==> src/rtl/dual_fetch_queue.sv <==
// dual_fetch_queue: PC generator plus circular instruction queue for a
// 2-way superscalar front end. Each cycle a pc/pc4 instruction pair is
// fetched and enqueued as a pair. Decode pops 0..2 entries from the head.
// A branch redirect flushes the queue and reloads the PC.
module dual_fetch_queue #(
  parameter int DEPTH = 8,
  parameter int CNT_W = 4
) (
  input  logic             clk,
  input  logic             rst,
  input  logic             branch_en,
  input  logic [63:0]      branch_pc,
  output logic [63:0]      pc,
  output logic [63:0]      pc4,
  input  logic [31:0]      instr1,
  input  logic [31:0]      instr2,
  input  logic [1:0]       deq_cnt,
  output logic             out_valid0,
  output logic [31:0]      out_instr0,
  output logic [63:0]      out_pc0,
  output logic             out_valid1,
  output logic [31:0]      out_instr1,
  output logic [63:0]      out_pc1,
  output logic [CNT_W-1:0] count
);

  localparam int PTR_W = $clog2(DEPTH);
  localparam logic [CNT_W:0] DEPTH_W = (CNT_W+1)'(DEPTH);

  // Queue storage; contents are don't-care after reset or flush.
  logic [31:0] ent_instr_q [DEPTH];
  logic [63:0] ent_pc_q    [DEPTH];

  logic [PTR_W-1:0] head_q, head_d;
  logic [PTR_W-1:0] tail_q, tail_d;
  logic [CNT_W-1:0] count_q, count_d;
  logic [63:0]      pc_q, pc_d;
  logic [63:0]      pc4_q, pc4_d;

  logic [1:0]       deq_req_s;
  logic [CNT_W-1:0] deq_eff_s;
  logic [CNT_W:0]   free_s;
  logic             enq_s;
  logic [PTR_W-1:0] head_p1_s;
  logic [PTR_W-1:0] tail_p1_s;
  logic             valid0_s;
  logic             valid1_s;

  // Dequeue clamping and the paired-enqueue decision.
  always_comb begin
    deq_req_s = 2'd0;
    deq_eff_s = '0;
    free_s    = '0;
    enq_s     = 1'b0;
    if (deq_cnt == 2'd3) begin
      deq_req_s = 2'd2;
    end else begin
      deq_req_s = deq_cnt;
    end
    if (CNT_W'(deq_req_s) > count_q) begin
      deq_eff_s = count_q;
    end else begin
      deq_eff_s = CNT_W'(deq_req_s);
    end
    free_s = DEPTH_W - {1'b0, count_q} + {1'b0, deq_eff_s};
    if (!branch_en && (free_s >= (CNT_W+1)'(2))) begin
      enq_s = 1'b1;
    end else begin
      enq_s = 1'b0;
    end
  end

  // Next-state for pointers, occupancy and fetch PC; redirect flushes.
  always_comb begin
    head_d  = head_q;
    tail_d  = tail_q;
    count_d = count_q;
    pc_d    = pc_q;
    pc4_d   = pc4_q;
    if (branch_en) begin
      head_d  = '0;
      tail_d  = '0;
      count_d = '0;
      pc_d    = branch_pc & ~64'd3;
      pc4_d   = (branch_pc & ~64'd3) + 64'd4;
    end else begin
      head_d = head_q + PTR_W'(deq_eff_s);
      if (enq_s) begin
        tail_d  = tail_q + PTR_W'(2);
        count_d = count_q - deq_eff_s + CNT_W'(2);
        pc_d    = pc_q + 64'd8;
        pc4_d   = pc4_q + 64'd8;
      end else begin
        count_d = count_q - deq_eff_s;
      end
    end
  end

  // Control registers with synchronous reset; reset beats redirect.
  always_ff @(posedge clk) begin
    if (rst) begin
      head_q  <= '0;
      tail_q  <= '0;
      count_q <= '0;
      pc_q    <= 64'd0;
      pc4_q   <= 64'd4;
    end else begin
      head_q  <= head_d;
      tail_q  <= tail_d;
      count_q <= count_d;
      pc_q    <= pc_d;
      pc4_q   <= pc4_d;
    end
  end

  assign tail_p1_s = tail_q + PTR_W'(1);
  assign head_p1_s = head_q + PTR_W'(1);

  // Pair write into storage; DEPTH is even so tail and tail+1 never collide.
  always_ff @(posedge clk) begin
    if (!rst && enq_s) begin
      ent_instr_q[tail_q]    <= instr1;
      ent_pc_q[tail_q]       <= pc_q;
      ent_instr_q[tail_p1_s] <= instr2;
      ent_pc_q[tail_p1_s]    <= pc4_q;
    end
  end

  assign valid0_s = (count_q != '0);
  assign valid1_s = (count_q >= CNT_W'(2));

  // Head and head+1 read ports, zeroed when the slot is not occupied.
  always_comb begin
    out_instr0 = 32'd0;
    out_pc0    = 64'd0;
    out_instr1 = 32'd0;
    out_pc1    = 64'd0;
    if (valid0_s) begin
      out_instr0 = ent_instr_q[head_q];
      out_pc0    = ent_pc_q[head_q];
    end else begin
      out_instr0 = 32'd0;
      out_pc0    = 64'd0;
    end
    if (valid1_s) begin
      out_instr1 = ent_instr_q[head_p1_s];
      out_pc1    = ent_pc_q[head_p1_s];
    end else begin
      out_instr1 = 32'd0;
      out_pc1    = 64'd0;
    end
  end

  assign out_valid0 = valid0_s;
  assign out_valid1 = valid1_s;
  assign count      = count_q;
  assign pc         = pc_q;
  assign pc4        = pc4_q;

endmodule

==> config.mk <==
export PLATFORM = ihp-sg13g2
export DESIGN_NAME = dual_fetch_queue
export DESIGN_NICKNAME = d
export VERILOG_FILES = /design/src/rtl/dual_fetch_queue.sv
export SDC_FILE = /design/constraint.sdc
export NUM_CORES = 2
export LEC_CHECK = 0
export ABC_AREA = 1
export BUFFER_PORTS_ARGS = -buffer_cell sg13g2_buf_4
export CORE_UTILIZATION = 60
export CTS_CLUSTER_SIZE = 5
export DETAILED_ROUTE_END_ITERATION = 8
export HOLD_SLACK_MARGIN = 0.12
export PLACE_DENSITY = 0.83
export SYNTH_ARGS = -nofsm -noshare
export SYNTH_HDL_FRONTEND = slang
export SYNTH_SLANG_ARGS = --single-unit
==> constraint.sdc <==
create_clock -name clk -period 3.5 [get_ports clk]
set_input_delay 0.35 -clock clk [delete_from_list [all_inputs] [get_ports clk]]
set_output_delay 0.35 -clock clk [all_outputs]
set_load 0.02 [all_outputs]
Yosys cells after proc, flatten, opt, wreduce, memory -nomap -nowiden --
Memory sizes are Yosys's and may differ from the RTL's. A register that Yosys moved wholly into a read port is not among the register bits. Cells that the tools add are included.
Cells by class: add/sub/neg operators 11, $mul 0, divide/modulo/power cells 0, $lt $le $gt $ge 3, equality and inequality tests 1, shift-type cells 0, multiplexer cells 16, bitwise gates (word level) 0, reductions and logical operators 7
Operators with widths (number):
- $mux W64 | 6
- $add A64 B4 Y64 const B | 2
- $add A64 B3 Y64 const B | 1
- $mux W32 | 2
- $mux W4 | 2
- $add A3 B1 Y3 const B | 2
- $mux W3 | 2
- $add A5 B4 Y5 | 1
- $ge A5 B2 Y1 const B | 1
- $sub A4 B4 Y5 const A | 1
- $add A4 B2 Y4 const B | 1
- $ge A4 B2 Y1 const B | 1
- $gt A2 B4 Y1 | 1
- $reduce_bool A4 Y1 | 1
- $sub A4 B4 Y4 | 1
- $add A3 B2 Y3 const B | 1
- $add A3 B3 Y3 | 1
- $mux W1 | 3
- $eq A2 B2 Y1 const B | 1
- $logic_and A1 B1 Y1 | 2
- $logic_not A1 Y1 | 2
- $mux W2 | 1
- $reduce_bool A2 Y1 | 1
- $reduce_or A2 Y1 | 1
Storage, ports and cells: flip-flop bits (word level) 138, bits in latches 0, RAM bits 768, memory bits (read-only) 0, bits of input ports 133, output and inout port bits 326, word-level logic and storage cells 46, memories kept 2
Memories:
- ent_pc_q | words 8, width 64, rd ports 2, clocked after Yosys merged registers in 1, wr ports 2, line 32 | logic [63:0] ent_pc_q [DEPTH];
- ent_instr_q | words 8, width 32, rd ports 2, clocked after Yosys merged registers in 1, wr ports 2, line 31 | logic [31:0] ent_instr_q [DEPTH];

Longest topological paths before layout --
depth after elaboration 11, depth in mapped cells 29, depth with buffers taken out 23

Worst setup path after synthesis --
No wires, ideal clock.
path type register to register, start point register pc4_q[3], in the netlist pc4[3], end point register pc4_q[58], in the netlist pc4[58], library setup time 0.126 ns, arrival time 2.557 ns, data required time 3.374 ns, path slack 0.818 ns, cell stages (with the launch flop) 28, path buffers 9, clock period less this slack 2.682 ns, path through dfrbpq_1 -> buf_8 -> nand3_1 -> buf_4 -> nor3_2 -> nand4_1 -> buf_2 -> nor3_2 -> nand4_1 -> buf_2 -> nor3_2 -> nand4_1 -> buf_4 -> nor2_1 -> buf_4 -> nand2_2 -> nor2_2 -> buf_8 -> nand3_1 -> buf_4 -> nor2_2 -> buf_8 -> nand2_2 -> nor2_2 -> nand2_2 -> nor3_1 -> xnor2_1 -> a21oi_1
Between the ends: word-level cells in the longest chain between the ends 3
Ends and longest elaborated chain:
- start: declaration | line 38 | logic [63:0] pc4_q, pc4_d;
- start signal: assignment | line 112 | pc4_q <= pc4_d;
- $add A64 B4 Y64 | line 92 | pc4_d = pc4_q + 64'd8;
- $mux W64 | line 88 | if (enq_s) begin
- $mux W64 | line 80 | if (branch_en) begin
Every way passes these cells. The select of a mux whose other input is x is not followed. A chain may end at the register's enable or synchronous reset.

Worst setup path after layout --
start point register pc_q[4], in the netlist pc[4], end point register pc_q[63], in the netlist pc[63]
Between the ends: word-level cells in the longest chain between the ends 3
Ends and longest elaborated chain:
- start: declaration | line 37 | logic [63:0] pc_q, pc_d;
- start signal: assignment | line 111 | pc_q <= pc_d;
- $add A64 B4 Y64 | line 91 | pc_d = pc_q + 64'd8;
- $mux W64 | line 88
- $mux W64 | line 80
Every way passes these cells. The select of a mux whose other input is x is not followed.

==> impl_metrics.env <==
export IMPL_yosys_cell_types_count=34
export IMPL_slew_viol_final=0
export IMPL_final_cell_area_sq_um=112000
export IMPL_whs_path_depth=3
export IMPL_synth_area_sq_um=86300
export IMPL_wl_per_cell_um=30.9
export IMPL_timing_rr_start="pc[4]$_SDFFE_PP0P_"
export IMPL_gp_congestion=0.555
export IMPL_cts_sink_count=885
export IMPL_ir_drop_v=0.0125
export IMPL_port_buffers=448
export IMPL_detail_route_antenna_nets=0
export IMPL_crit_type="flop to flop"
export IMPL_place_area_sq_um=100000
export IMPL_status="complete, but fails checks"
export IMPL_synth_seq_area_share=0.502
export IMPL_placementRows=99
export IMPL_relSlewSlack=0.693
export IMPL_multi_input_area_sq_um=36500
export IMPL_fin_crit_sh=0.931
export IMPL_min_from="branch_pc[9]"
export IMPL_grt_pass1_vias=47200
export IMPL_path_max_fanout=8
export IMPL_arrival_ns=3.55
export IMPL_tap_cells=0
export IMPL_ys_ff_latch=885
export IMPL_drv_fanout=1
export IMPL_drc=0
export IMPL_r2r_setup_slack_ns=0.24
export IMPL_power_per_cell_area_nw_per_um2=287
export IMPL_avgSynthCellArea_sq_um=15.0
export IMPL_final_seq_area_sq_um=43400
export IMPL_first_pass_iters=5
export IMPL_crit_path_end_kind="flop"
export IMPL_finalHoldViolCount=0
export IMPL_clockRootBuffer="buf_16"
export IMPL_ios=459
export IMPL_hold_path_class="input pin to flop"
export IMPL_fmax_mhz=307
export IMPL_tightest_slew_ns=0.770
export IMPL_layout_nets=7644
export IMPL_cap_violations=0
export IMPL_die_h_um=414
export IMPL_cts_tree="done"
export IMPL_drive_above_1_share=0.106
export IMPL_cts_clk_slew_worst_paths_ns=0.02
export IMPL_viasPerCell=6.59
export IMPL_initial_utilization=0.609
export IMPL_p_leak_nw=2760
export IMPL_cp_start_kind="flop"
export IMPL_power_mw=32.0
export IMPL_crit_start="pc[4]$_SDFFE_PP0P_"
export IMPL_clock_path_buffers=4
export IMPL_setup_violations=0
export IMPL_synth_cells=5775
export IMPL_first_iter_violations=4589
export IMPL_dieArea_sq_um=172000
export IMPL_yosys_warnings=1
export IMPL_grtUsageTotal=0.169
export IMPL_grt_start_max_net_pins=17
export IMPL_core_sq_um=142000
export IMPL_holdWs_ns=0.189
export IMPL_grt_ovfl_total=0
export IMPL_rr_endpoint="pc[63]$_SDFFE_PP0P_"
export IMPL_antenna_found_initial=0
export IMPL_cts_htree_levels=5
export IMPL_fin_crit_ns=3.26
export IMPL_dp_hpwl_mm=175
export IMPL_clock_latency_ns=0.41
export IMPL_reg2reg_depth=23
export IMPL_cts_buffers=226
export IMPL_area_delta_synth_final_pct=29.4
export IMPL_vias=49600
export IMPL_postRouteWirelength_mm=232
export IMPL_antennaDiodeCount=0
export IMPL_grt_first_pass_wirelength_mm=348
export IMPL_whs_endpoint="pc[9]$_SDFFE_PP0P_"
export IMPL_fillCellCount=5536
export IMPL_violations="fanout limit"
export IMPL_clock_skew_ns=0.0106
export IMPL_required_ns=3.79
export IMPL_fin_setup_tns_ns=0
export IMPL_die_w_um=414
==> cell usage in the layout, fill, tap and decap left out, types with 132 or more instances in the layout <==
| master | Yosys | final |
|---|---|---|
| dfrbpq_1 | 885 | 885 |
| buf_4 | 17 | 461 |
| o21ai_1 | 877 | 877 |
| a22oi_1 | 583 | 583 |
| tiehi | 1 | 885 |
| buf_16 | 1 | 241 |
| a21oi_1 | 320 | 320 |
| buf_1 | 572 | 694 |
| inv_1 | 278 | 277 |
| a221oi_1 | 132 | 132 |
| nand3_1 | 337 | 337 |
| nand2_1 | 1210 | 1210 |
==> stage by stage <==
stage               std cells  setup slack, ns  utilization
floorplan                6666            0.818            -
global placement         7236            0.311        0.706
detailed placement       7236            0.250        0.706
CTS                      7516            0.226        0.788
global route             7524          -0.0154        0.788
finish                   7524            0.241        0.788
==> power by group <==
part | switching [mW] | internal, mW | total (mW)
combinational | 1.52 | 0.923 | 2.44
sequential | 0.607 | 15.1 | 15.7
clock | 3.93 | 9.98 | 13.9
total | 6.05 | 26.0 | 32.0
==> cell type report <==
class	count	area share
Sequential cell	885	0.388
Tie cell	893	0.0580
Inverter	291	0.0144
Multi-Input combinational cell	3984	0.327
Clock buffer	241	0.0979
Timing Repair Buffer	1230	0.115
==> cells by family (layout without fill, tap and decap cells) <==
group	count (synthesis)	count (layout)	share of synthesized area
buffers and inverters	904	1762	0.0748
flip-flops	885	885	0.502
AO/OA/AOI/OAI	1925	1925	0.223
AND/OR/NAND/NOR	2007	2007	0.191
other	2	893	0.000168
XOR/XNOR	52	52	0.00874
==> worst max path at each step <==
stage                                 to  slack [ns]  depth (start not counted)
floorplan           pc4[58]$_SDFFE_PP0P_        0.82                         27
global placement    pc4[51]$_SDFFE_PP0P_        0.31                         21
detailed placement  pc4[51]$_SDFFE_PP0P_        0.25                         21
CTS                  pc[63]$_SDFFE_PP0P_        0.23                         22
global route         pc[59]$_SDFFE_PP0P_       -0.02                         22
finish               pc[63]$_SDFFE_PP0P_        0.24                         23
==> sequential cells by signal, indices dropped and copies added (netlist names) <==
name,flops
head_q,3
tail_q,2
pc4,62
pc,62
ent_instr_q,256
ent_pc_q,496
count,4
==> layer usage <==
layer | global-route usage | routed length (um)
Metal2 | 0.401 | 106000
Metal3 | 0.272 | 104000
Metal4 | 0.0147 | 20700
Metal5 | 0.00244 | 1160
==> worst max-delay path, stage by stage, from the launching register on <==
cell and delay [ns]:
dfrbpq_1 0.23, nand3_1 0.19, nor2_2 0.16, nand4_1 0.26, nor2_2 0.11, nand3_1 0.17
nor2_2 0.10, nand2_2 0.07, nor2_2 0.09, nand3_1 0.16, nor2_2 0.13, nand2_2 0.17
nor3_2 0.20, nand2_2 0.16, nor3_2 0.13, nand2_2 0.10, nor2b_2 0.09, nand2_2 0.09
nor3_2 0.12, buf_8 0.11, nand3_1 0.09, nand2_2 0.04, nand3_1 0.11, nand2_2 0.05
==> synth_stat cells (all sizes together) <==
| cell | n | area [sq um] |
|---|---|---|
| a21o | 13 | 165 |
| a21oi | 320 | 2900 |
| a221oi | 132 | 1920 |
| a22oi | 583 | 6320 |
| and2 | 12 | 109 |
| and3 | 95 | 1210 |
| buf | 612 | 4830 |
| dfrbpq | 885 | 43400 |
| dlygate4sd2 | 1 | 14.5 |
| inv | 291 | 1610 |
| nand2 | 1229 | 8990 |
| nand2b | 16 | 145 |
| nand3 | 337 | 3060 |
| nand3b | 11 | 140 |
| nand4 | 61 | 664 |
| nor2 | 139 | 1050 |
| nor2b | 14 | 142 |
| nor3 | 68 | 697 |
| nor4 | 24 | 261 |
| o21ai | 877 | 7960 |
| or2 | 1 | 9.07 |
| tiehi | 1 | 7.26 |
| tielo | 1 | 7.26 |
| xnor2 | 45 | 653 |
| xor2 | 7 | 102 |
==> repair_timing <==
action / 4_1_cts / 5_1_grt
hold endpoints to repair: 86 / 1
setup buffers: 0 / 7
gates resized for setup: 0 / 1
hold buffers: 39 / 1
endpoints found under the setup margin: 0 / 7
Note: power is estimated with default switching activity, not from simulation.
